**config.mk**
```make
export PLATFORM = asap7
export DESIGN_NAME = inst_fetch_ctrl
export DESIGN_NICKNAME = d
export VERILOG_FILES = /design/src/rtl/inst_fetch_ctrl.sv
export SDC_FILE = /design/constraint.sdc
export NUM_CORES = 1
export LEC_CHECK = 0
export BUFFER_PORTS_ARGS = -buffer_cell BUFx2_ASAP7_75t_R
export CAP_MARGIN = 10
export CORE_MARGIN = 1
export CORE_UTILIZATION = 25
export CORNER = TC
export DETAILED_ROUTE_END_ITERATION = 7
export SETUP_SLACK_MARGIN = 30.0
export SLEW_MARGIN = 20
export SYNTH_ARGS = -nofsm -noshare
export SYNTH_HDL_FRONTEND = slang
export SYNTH_SLANG_ARGS = --single-unit
```
**constraint.sdc**
```tcl
# times in ps, capacitances in fF
create_clock -name clk -period 460 [get_ports clk]
set_input_delay 23 -clock clk [delete_from_list [all_inputs] [get_ports clk]]
set_output_delay 23 -clock clk [all_outputs]
set_load 5 [all_outputs]
```
**src/rtl/inst_fetch_ctrl.sv**
```systemverilog
// ============================================================================
// inst_fetch_ctrl
// ----------------------------------------------------------------------------
// Instruction-fetch (IF) stage sequencer for the pipelined CPU.
//
// Owns the fetch PC, drives the combinational instruction-memory read address
// and loads the IF/ID pipeline register. It applies branch/jump redirects,
// hazard stalls and halt/resume control. While halted, the instruction-memory
// read port is lent to a debug requester.
//
// Life cycle:  BOOT -> RUN <-> (DRAIN -> HALT) -> RUN ...
//   BOOT  : BOOT_CYCLES settle cycles after reset release, IF/ID holds bubbles.
//   RUN   : normal fetch; redirect beats stall; an unstalled HaltReq starts
//           the drain.
//   DRAIN : DRAIN_CYCLES bubble cycles; a late redirect still moves the PC so
//           the halt point is the architecturally correct one.
//   HALT  : PC frozen; debug reads allowed; Resume restarts fetch at that PC.
//
// Ports:
//   clk, rst_n      clock, asynchronous active-low reset
//   Stall           hazard stall: hold PC and IF/ID
//   RedirectValid   taken branch/jump this cycle
//   RedirectAddr    redirect target (bits [1:0] forced to zero)
//   HaltReq         halt request (level, sampled in RUN)
//   Resume          leave HALT (sampled in HALT only)
//   DbgReq/DbgAddr  debug read request and byte address (HALT only)
//   InstAddr        instruction-memory read address (combinational)
//   InstData        instruction word returned combinationally by memory
//   IfIdInst        registered instruction to ID
//   IfIdPcPlus4     registered PC+4 of that instruction
//   IfIdValid       IF/ID holds a real instruction
//   Pc              current fetch PC
//   Halted          high while in HALT
//   DbgGrant        registered: DbgData valid this cycle
//   DbgData         registered debug read data
// ============================================================================
module inst_fetch_ctrl #(
    parameter logic [31:0] RESET_PC     = 32'h0000_0000,
    parameter logic [31:0] NOP_INST     = 32'h0000_0000,
    parameter int unsigned BOOT_CYCLES  = 2,
    parameter int unsigned DRAIN_CYCLES = 4
) (
    input  logic        clk,
    input  logic        rst_n,

    // Hazard / branch interface
    input  logic        Stall,
    input  logic        RedirectValid,
    input  logic [31:0] RedirectAddr,

    // Halt / debug control
    input  logic        HaltReq,
    input  logic        Resume,
    input  logic        DbgReq,
    input  logic [31:0] DbgAddr,

    // Instruction memory
    output logic [31:0] InstAddr,
    input  logic [31:0] InstData,

    // IF/ID pipeline register
    output logic [31:0] IfIdInst,
    output logic [31:0] IfIdPcPlus4,
    output logic        IfIdValid,

    // Status / debug results
    output logic [31:0] Pc,
    output logic        Halted,
    output logic        DbgGrant,
    output logic [31:0] DbgData
);

    // ------------------------------------------------------------------------
    // Types and constants
    // ------------------------------------------------------------------------
    typedef enum logic [1:0] {
        ST_BOOT  = 2'd0,
        ST_RUN   = 2'd1,
        ST_DRAIN = 2'd2,
        ST_HALT  = 2'd3
    } state_e;

    // Both BOOT and DRAIN share one 4-bit cycle counter; the terminal value
    // is the cycle count minus one because the counter starts at zero.
    localparam logic [3:0] BOOT_LAST  = 4'(BOOT_CYCLES - 1);
    localparam logic [3:0] DRAIN_LAST = 4'(DRAIN_CYCLES - 1);

    // ------------------------------------------------------------------------
    // State
    // ------------------------------------------------------------------------
    state_e      state_q,      state_d;
    logic [3:0]  cnt_q,        cnt_d;
    logic [31:0] pc_q,         pc_d;
    logic [31:0] ifid_inst_q,  ifid_inst_d;
    logic [31:0] ifid_pcp4_q,  ifid_pcp4_d;
    logic        ifid_valid_q, ifid_valid_d;
    logic        dbg_grant_q,  dbg_grant_d;
    logic [31:0] dbg_data_q,   dbg_data_d;

    // ------------------------------------------------------------------------
    // Decode of the current cycle's action
    // ------------------------------------------------------------------------
    logic        in_boot, in_run, in_drain, in_halt;
    logic        take_redirect;   // PC loads the redirect target
    logic        fetch_adv;       // PC advances, IF/ID captures InstData
    logic        ifid_bubble;     // IF/ID is loaded with a bubble
    logic        halt_accept;     // RUN -> DRAIN this cycle
    logic        dbg_sel;         // debug owns the memory read port
    logic [31:0] pc_plus4;
    logic [31:0] redirect_pc;

    assign in_boot  = (state_q == ST_BOOT);
    assign in_run   = (state_q == ST_RUN);
    assign in_drain = (state_q == ST_DRAIN);
    assign in_halt  = (state_q == ST_HALT);

    // 32-bit addition wraps naturally: 32'hFFFF_FFFC + 4 = 32'h0000_0000.
    assign pc_plus4    = pc_q + 32'd4;
    assign redirect_pc = {RedirectAddr[31:2], 2'b00};

    // Redirect is honoured in RUN (overriding Stall) and in DRAIN, so that a
    // branch resolving in the instructions ahead of the halt still lands.
    assign take_redirect = RedirectValid && (in_run || in_drain);

    assign fetch_adv   = in_run && !RedirectValid && !Stall;

    // A stalled RUN cycle without redirect is the only case that holds IF/ID;
    // every other non-fetch cycle pushes a bubble.
    assign ifid_bubble = in_boot || in_drain || in_halt ||
                         (in_run && RedirectValid);

    // A halt request is deferred while the pipeline is stalled.
    assign halt_accept = in_run && HaltReq && !Stall;

    assign dbg_sel     = in_halt && DbgReq;

    // ------------------------------------------------------------------------
    // FSM next state and shared cycle counter
    // ------------------------------------------------------------------------
    always_comb begin
        // NOTE: every signal written here is given a default first, so no path
        // through the case leaves it unassigned and no latch is inferred.
        state_d = state_q;
        cnt_d   = cnt_q;

        case (state_q)
            ST_BOOT: begin
                if (cnt_q == BOOT_LAST) begin
                    state_d = ST_RUN;
                    cnt_d   = 4'd0;
                end else begin
                    cnt_d   = cnt_q + 4'd1;
                end
            end

            ST_RUN: begin
                if (halt_accept) begin
                    state_d = ST_DRAIN;
                    cnt_d   = 4'd0;
                end
            end

            ST_DRAIN: begin
                if (cnt_q == DRAIN_LAST) begin
                    state_d = ST_HALT;
                    cnt_d   = 4'd0;
                end else begin
                    cnt_d   = cnt_q + 4'd1;
                end
            end

            ST_HALT: begin
                if (Resume) begin
                    state_d = ST_RUN;
                end
            end

            default: begin
                state_d = ST_BOOT;
                cnt_d   = 4'd0;
            end
        endcase
    end

    // ------------------------------------------------------------------------
    // PC next state
    // ------------------------------------------------------------------------
    always_comb begin
        pc_d = pc_q;
        if (take_redirect) begin
            pc_d = redirect_pc;
        end else if (fetch_adv) begin
            pc_d = pc_plus4;
        end
    end

    // ------------------------------------------------------------------------
    // IF/ID next state
    // ------------------------------------------------------------------------
    // IfIdPcPlus4 is only meaningful alongside IfIdValid, so a bubble leaves
    // it untouched rather than spending a mux leg on it.
    always_comb begin
        ifid_inst_d  = ifid_inst_q;
        ifid_pcp4_d  = ifid_pcp4_q;
        ifid_valid_d = ifid_valid_q;

        if (ifid_bubble) begin
            ifid_inst_d  = NOP_INST;
            ifid_valid_d = 1'b0;
        end else if (fetch_adv) begin
            ifid_inst_d  = InstData;
            ifid_pcp4_d  = pc_plus4;
            ifid_valid_d = 1'b1;
        end
    end

    // ------------------------------------------------------------------------
    // Debug read port
    // ------------------------------------------------------------------------
    // DbgGrant is a single-cycle pulse following each HALT-state request; the
    // data register keeps the last read so a slow debugger can still see it.
    always_comb begin
        dbg_grant_d = 1'b0;
        dbg_data_d  = dbg_data_q;
        if (dbg_sel) begin
            dbg_grant_d = 1'b1;
            dbg_data_d  = InstData;
        end
    end

    // ------------------------------------------------------------------------
    // Registers
    // ------------------------------------------------------------------------
    // Reset is asynchronous so an in-flight debug read is dropped the moment
    // rst_n falls, without waiting for a clock edge.
    always_ff @(posedge clk or negedge rst_n) begin
        if (!rst_n) begin
            state_q      <= ST_BOOT;
            cnt_q        <= 4'd0;
            pc_q         <= RESET_PC;
            ifid_inst_q  <= NOP_INST;
            ifid_pcp4_q  <= 32'd0;
            ifid_valid_q <= 1'b0;
            dbg_grant_q  <= 1'b0;
            // NOTE: the debug data register is datapath, but it is visible on a
            // port and must read as zero after reset, so it is reset as well.
            dbg_data_q   <= 32'd0;
        end else begin
            // NOTE: non-blocking assignments so every register samples the
            // pre-edge values, independent of statement order.
            state_q      <= state_d;
            cnt_q        <= cnt_d;
            pc_q         <= pc_d;
            ifid_inst_q  <= ifid_inst_d;
            ifid_pcp4_q  <= ifid_pcp4_d;
            ifid_valid_q <= ifid_valid_d;
            dbg_grant_q  <= dbg_grant_d;
            dbg_data_q   <= dbg_data_d;
        end
    end

    // ------------------------------------------------------------------------
    // Outputs
    // ------------------------------------------------------------------------
    assign InstAddr    = dbg_sel ? DbgAddr : pc_q;
    assign Pc          = pc_q;
    assign IfIdInst    = ifid_inst_q;
    assign IfIdPcPlus4 = ifid_pcp4_q;
    assign IfIdValid   = ifid_valid_q;
    assign Halted      = in_halt;
    assign DbgGrant    = dbg_grant_q;
    assign DbgData     = dbg_data_q;

endmodule

```
==> results of run 1 <==
## area by class of cell
type / count / area share [%]
multi-input combinational: 449 / 28.8
inverter: 137 / 4.02
clock inverter: 15 / 1.43
timing repair buffer: 462 / 23.0
tie: 136 / 4.00
sequential: 132 / 33.6
clock buffer: 17 / 2.26
tap: 148 / 2.90
## per-stage QoR
stage	util, %	instances	instance area, um^2	hold WS, ps	power (mW)
after floorplan	-	906	109	1.84	1.44
after global placement	32.0	1273	129	49.1	1.74
after detailed placement	32.0	1273	129	49.3	1.74
after CTS	36.8	1494	149	1.19	2.19
after global routing	36.8	1496	149	0.388	2.27
final	36.8	1496	149	4.77	2.18
## power by group through the flow
stage	Combinational, mW	Clock (mW)	Sequential [mW]
final	1.22	0.337	0.622
after global routing	1.28	0.354	0.631
after CTS	1.23	0.344	0.623
after detailed placement	1.11	0	0.633
after global placement	1.10	0	0.632
after floorplan	0.852	0	0.593
## worst reg2reg max path: stages, from the launching register on
cell and delay [ps]:
DFFASRHQNx1 88, OR5x1 85, OR4x2 74, OR3x1 44
OA211x2 41, AO221x2 37, BUFx2 19
## cells by family (layout without fill, tap and decap cells)
logic type / Yosys count / after routing / share of synthesized area (%)
AO/OA/AOI/OAI: 205 / 205 / 19.8
buffers and inverters: 189 / 631 / 9.71
AND/OR/NAND/NOR: 240 / 240 / 21.2
flip-flops: 132 / 132 / 48.6
other: 2 / 136 / 0.0849
XOR/XNOR: 4 / 4 / 0.623
## cell usage in the layout, fill, tap and decap left out, types with 2 or more instances in the layout
cell type	synthesis	final
BUFx2	49	446
AO21x1	144	144
INVx1	137	137
DFFASRHQNx1	132	132
TIEHIx1	1	132
NOR2x1	77	77
AND2x2	71	71
OR3x1	21	21
BUFx10	0	16
AND3x1	15	15
AO32x1	15	15
NAND2x1	14	14
OR4x1	14	14
AO221x1	14	14
OR2x2	12	12
BUFx3	0	10
OA211x2	9	9
OR5x1	8	8
OA21x2	6	6
OAI21x1	4	4
NOR3x1	4	4
AOI211x1	4	4
TIELOx1	1	4
INVx6	0	4
INVx4	0	4
BUFx6f	3	4
XNOR2x2	3	3
AOI21x1	3	3
AO22x1	3	3
CKINVDCx5p33	0	3
AND4x1	2	2
BUFx4	0	2
INVx5	0	2
INVx3	0	2
## what timing repair did
item                                    CTS  global route
hold endpoints to repair                173             1
pin swaps                                 0             0
hold buffers                            188             1
endpoints found under the setup margin    2            30
setup buffers                             1             1
## routing by layer
layer / vias to the layer above / global-route usage (%) / share of wire (%)
M7: - / 0 / 0
M6: 0 / 0 / 0
M5: 0 / 1.75 / 2.4
M4: 102 / 3.93 / 13
M3: 728 / 14.5 / 45
M2: 5015 / 18.0 / 39
M1: 3511 / - / -
## path summary, 6_finish.rpt
kind / start / end / slack (ps) / cells after the start
worst max register to register: Pc[3] / Pc[28] / 64 / 6
max in group asynchronous: rst_n / IfIdInst[6] / 395 / 5
worst max-delay path: state_q[1] / InstAddr[10] / 53 / 6
worst min-delay path: RedirectAddr[3] / Pc[3] / 5 / 5
worst min register to register: IfIdPcPlus4[7] / IfIdPcPlus4[7] / 56 / 1
min in group asynchronous: rst_n / IfIdPcPlus4[23] / 10 / 5
## synthesized netlist by cell type (all sizes together), types with 6 or more instances
cell type  instances  share of area (%)
AND2              71                6.0
AND3              15                1.3
AO21             145                 12
AO221             15                2.1
AO32              15                1.7
BUF               52                3.9
DFFASRHQN        132                 49
INV              137                5.8
NAND2             14                1.2
NOR2              77                6.5
OA21               6               0.59
OA211              9                1.0
OR2               12                1.0
OR3               21                1.8
OR4               15                1.5
OR5                8               0.91
## state kept, by name, summed over array words and instances, names as in the netlist
signal       cells
DbgData         32
DbgGrant         1
IfIdInst        32
IfIdPcPlus4     30
IfIdValid        1
Pc              30
cnt_q            4
state_q          2
==> metrics.csv, run 1 <==
stage,metric,value,unit
routing,wl_per_cell,2.13,um
final_layout,antenna_cells,0,
clock_tree,cts-root-buf,BUFx4,
final_layout,fillers,2001,
routing,dr.pass1.iters,4,
sta,fmax,2.46,GHz
global_route,grtUsageTotal,7.75,%
worst_hold_path,hp-class,primary input to flop,
logic_synthesis,yosysUniqueCellTypes,32,
die,ioPinCount,266,
logic_synthesis,synth-seq-cells,132,
global_route,grt_pass1_wl,4.87,mm
routing,drtIter0Drc,271,
routing,dr_wl_m3,1.44,mm
setup_path,crit_top_cell,NOR2x1,
pwr,p_int,1.19,mW
placement,place.gp.congestion,0.556,
logic_synthesis,synth.avg_cell_area,0.133,um^2
placement,place_hpwl,2.21,mm
setup_path,slowest_delay,65,ps
routing,ant_nets,0,
pwr,clockPowerShare,15.5,%
pwr,peakVddDrop,0.00375,V
logic_synthesis,synth_flop_cell,DFFASRHQNx1,
setup_path,cp.arrival,384,ps
sta,tightest_slew,186,ps
sta,hold_violations,0,
clock_tree,clockBufferDepth,2,
status,run_status,finished clean,
pwr,power_density,14700,mW/mm^2
logic_synthesis,synth-seq-area-share,48.6,%
die,die_y,22.3,um
setup_path,cp-start-kind,flop,
job,timing.max_cap.violations,0,
setup_path,required,437,ps
global_route,grt_max_degree,71,
setup_path,path_cells,NOR2x1 > AND2x2 > BUFx6f > NOR2x1 > AO21x1 > BUFx2,
sta,period_needed,407,ps
clock_tree,htreeDepth,4,
sta,relSlewSlack,41.8,%
final_layout,multiInputGateArea,42.9,um^2
die,initial_utilization,25.5,%
setup_path,cp_max_fo,55,
global_route,grt_overflow_total,0,
clock_tree,numCtsBuffers,17,
final_layout,seq_area,50.0,um^2
sta,setup_violations,0,
pwr,power.switching,0.997,mW
placement,dp_slack,89.8,ps
routing,wl_m4,418,um
routing,viasPerCell,6.25,
sta,final_max_slew_viol_count,0,
setup_path,crit_type,flop to output pin,
routing,drt-m2-wl,1.25,mm
final_layout,nets,1438,
clock_tree,cts_tree,built,
sta,finClkSkew,6.63,ps
routing,wl,3.18,mm
pwr,comb_power_share,56.0,%
logic_synthesis,async_flop_share,100,%
pwr,p_leak,105,nW
sta,timing.final.ws_setup,52.7,ps
final_layout,layout-drive-gt1-share,44.5,%
pwr,seqPwrFrac,28.5,%
sta,rsz0062_at_grt,false,
logic_synthesis,syn_area,103,um^2
placement,portBuffers,259,
logic_synthesis,netlist_instances,772,
logic_synthesis,ys_warn_count,1,
routing,route.detailed.drc,0,
final_layout,syn_to_final_growth,44.6,%
setup_path,worst-path-buf-inv,2,
routing,vias,9356,
die,die_x,22.3,um
clock_tree,cts_sinks,132,
die,core-area,405,um^2
die,die_area,497,um^2
clock_tree,clock_latency,88,ps
die,num_rows,74,
setup_path,worst_path_max_delay_cell,DFFASRHQNx1,
sta,fin_crit_sh,88.5,%
setup_path,cp_top_family,simple AND/OR/NAND/NOR gates,
setup_path,endpoint_kind,output pin,
sta,fin_tns_setup,0,ps
global_route,first_global_vias,8679,
clock_tree,clkSlewWorstSetupHoldPaths,17,ps
pwr,swShare,45.7,%
(Power assumes the default switching activity.)
==> inputs of run 2 (changes only) <==
==> constraint.sdc (replaced) <==
# times in ps, capacitances in fF
create_clock -name clk -period 460 [get_ports clk]
set_input_delay 69 -clock clk [delete_from_list [all_inputs] [get_ports clk]]
set_output_delay 69 -clock clk [all_outputs]
set_load 5 [all_outputs]
==> run 2 against run 1 <==
Effect of this change:
- count of clock-buffer cells in the layout grew 6
- clock skew shrank 0.70 ps
- combinational power shrank 8%
- clock power grew 3%
- design area shrank 7.2%
- via count shrank 6.9%
- cell count shrank 10%
- hold slack gained 2.0 ps
- wire length shrank 2.9%
- worst setup slack lost 16 ps
- largest cell class unchanged
==> metrics.csv, run 2 (synthesized netlist as in run 1, its figures left out) <==
stage,metric,value,unit,change
global_route,grtUsageTotal,7.45,%,was 7.75%
pwr,power.switching,0.958,mW,was 0.997 mW
pwr,power_density,15200,mW/mm^2,was 14700 mW/mm^2
pwr,comb_power_share,53.5,%,was 56.0%
routing,wl,3.09,mm,was 3.18 mm
sta,finClkSkew,5.94,ps,was 6.63 ps
setup_path,cp-start-kind,flop,,unchanged
sta,fin_tns_setup,0,ps,unchanged
setup_path,worst-path-buf-inv,2,,unchanged
routing,drt-m2-wl,1.21,mm,was 1.25 mm
final_layout,syn_to_final_growth,34.1,%,was 44.6%
setup_path,cp.arrival,354,ps,was 384 ps
global_route,grt_overflow_total,0,,unchanged
setup_path,required,391,ps,was 437 ps
placement,place.gp.congestion,0.555,,was 0.556
sta,hold_violations,0,,unchanged
die,die_x,22.3,um,unchanged
sta,tightest_slew,157,ps,was 186 ps
die,initial_utilization,25.5,%,unchanged
die,die_area,497,um^2,unchanged
final_layout,fillers,1982,,was 2001
worst_hold_path,hp-class,primary input to flop,,unchanged
final_layout,antenna_cells,0,,unchanged
pwr,clockPowerShare,16.5,%,was 15.5%
clock_tree,cts_tree,built,,unchanged
clock_tree,numCtsBuffers,17,,unchanged
pwr,seqPwrFrac,30.0,%,was 28.5%
routing,route.detailed.drc,0,,unchanged
final_layout,final_common_cell,BUFx2,,unchanged
pwr,swShare,45.6,%,was 45.7%
routing,wl_m4,422,um,was 418 um
sta,relSlewSlack,51.0,%,was 41.8%
placement,portBuffers,259,,unchanged
placement,dp_slack,80.4,ps,was 89.8 ps
routing,dr.pass1.iters,4,,unchanged
status,run_status,finished clean,,unchanged
final_layout,layout-drive-gt1-share,37.8,%,was 44.5%
setup_path,endpoint_kind,output pin,,unchanged
placement,placed_area,129,um^2,about the same
routing,vias,8706,,was 9356
die,core-area,405,um^2,unchanged
final_layout,postLayoutCellArea,138,um^2,was 149 um^2
die,num_rows,74,,unchanged
setup_path,cp_top_family,flip-flops,,was simple AND/OR/NAND/NOR gates
setup_path,crit_type,flop to output pin,,unchanged
sta,final_max_slew_viol_count,0,,unchanged
clock_tree,cts_sinks,132,,unchanged
pwr,p_leak,96.6,nW,was 105 nW
final_layout,most-common-layout-cells,"BUFx2, AO21x1, INVx1",,unchanged
routing,wl_per_cell,2.31,um,was 2.13 um
global_route,first_global_vias,7911,,was 8679
setup_path,path_cells,NOR2x2 > AND2x2 > BUFx24 > NOR2x1 > AO21x1 > BUFx2,,was NOR2x1 > AND2x2 > BUFx6f > NOR2x1 > AO21x1 > BUFx2
die,die_y,22.3,um,unchanged
routing,viasPerCell,6.50,,was 6.25
sta,fin_crit_sh,91.9,%,was 88.5%
setup_path,worst_path_max_delay_cell,DFFASRHQNx1,,unchanged
sta,timing.final.ws_setup,37.1,ps,was 52.7 ps
clock_tree,clockBufferDepth,2,,unchanged
routing,ant_nets,0,,unchanged
routing,dr_wl_m3,1.35,mm,was 1.44 mm
clock_tree,clkSlewWorstSetupHoldPaths,15,ps,was 17 ps
job,timing.max_cap.violations,0,,unchanged
global_route,grt_pass1_wl,4.62,mm,was 4.87 mm
clock_tree,clock_latency,86,ps,was 88 ps
die,ioPinCount,266,,unchanged
routing,drtIter0Drc,204,,was 271
setup_path,slowest_delay,70,ps,was 65 ps
placement,place_hpwl,2.23,mm,was 2.21 mm
sta,period_needed,423,ps,was 407 ps
pwr,p_int,1.14,mW,was 1.19 mW
pwr,peakVddDrop,0.00336,V,was 0.00375 V
sta,fmax,2.36,GHz,was 2.46 GHz
sta,setup_violations,0,,unchanged
sta,rsz0062_at_grt,true,,was false
final_layout,nets,1282,,was 1438
setup_path,cp_max_fo,89,,was 55
clock_tree,cts-root-buf,BUFx4,,unchanged
clock_tree,htreeDepth,4,,unchanged
global_route,grt_max_degree,90,,was 71
## run 2: repair_timing
| item | 4_1_cts | 5_1_grt |
|---|---|---|
| setup endpoints to repair | 30 | 30 |
| hold buffers | 30 | 1 |
| pin swaps | 0 | 2 |
| endpoints found under the hold margin | 30 | 29 |
| gates resized for setup | 1 | 11 |
| setup buffers | 2 | 1 |
## run 2: metal layers
layer,vias to the layer above,GRT usage [%],part of all wire (%)
M7,-,0,0
M6,0,0,0.19
M5,2,2.14,3.2
M4,104,4.30,14
M3,657,13.3,44
M2,4744,17.1,39
M1,3199,-,-
## run 2: area by class of cell
type	count	area, um^2	share of cell area [%]
clock buffer	23	4.27	3.09
clock inverter	9	0.831	0.602
inverter	137	5.99	4.34
multi-input combinational	449	43.3	31.3
sequential	132	50.0	36.2
tap	148	4.32	3.12
tie	136	5.95	4.31
timing repair buffer	306	23.5	17.0
## run 2: final timing paths
kind,startpoint,end,slack [ps],cells past startpoint
min in group asynchronous,rst_n,DbgData[21],9,2
max in group asynchronous,rst_n,DbgData[13],292,4
min reg2reg,IfIdPcPlus4[7],IfIdPcPlus4[7],57,1
max reg2reg,Pc[3],IfIdPcPlus4[22],80,5
max,state_q[1],InstAddr[7],37,6
min,InstData[15],DbgData[15],7,2
## run 2: per-stage QoR
step | hold slack, ps | util (%) | power (mW) | instances
final | 6.80 | 34.1 | 2.10 | 1340
after detailed placement | 56.8 | 32.0 | 1.74 | 1273
after global routing | 0.352 | 34.1 | 2.18 | 1340
after CTS | 0.113 | 33.8 | 2.10 | 1337
after floorplan | 47.8 | - | 1.44 | 906
after global placement | 56.7 | 32.0 | 1.74 | 1273
## run 2: power by group through the flow
stage,clock network (mW),logic (mW),registers [mW]
final,0.347,1.12,0.628
after CTS,0.354,1.12,0.625
after floorplan,0,0.852,0.593
after global routing,0.365,1.18,0.639
after detailed placement,0,1.10,0.636
after global placement,0,1.10,0.635
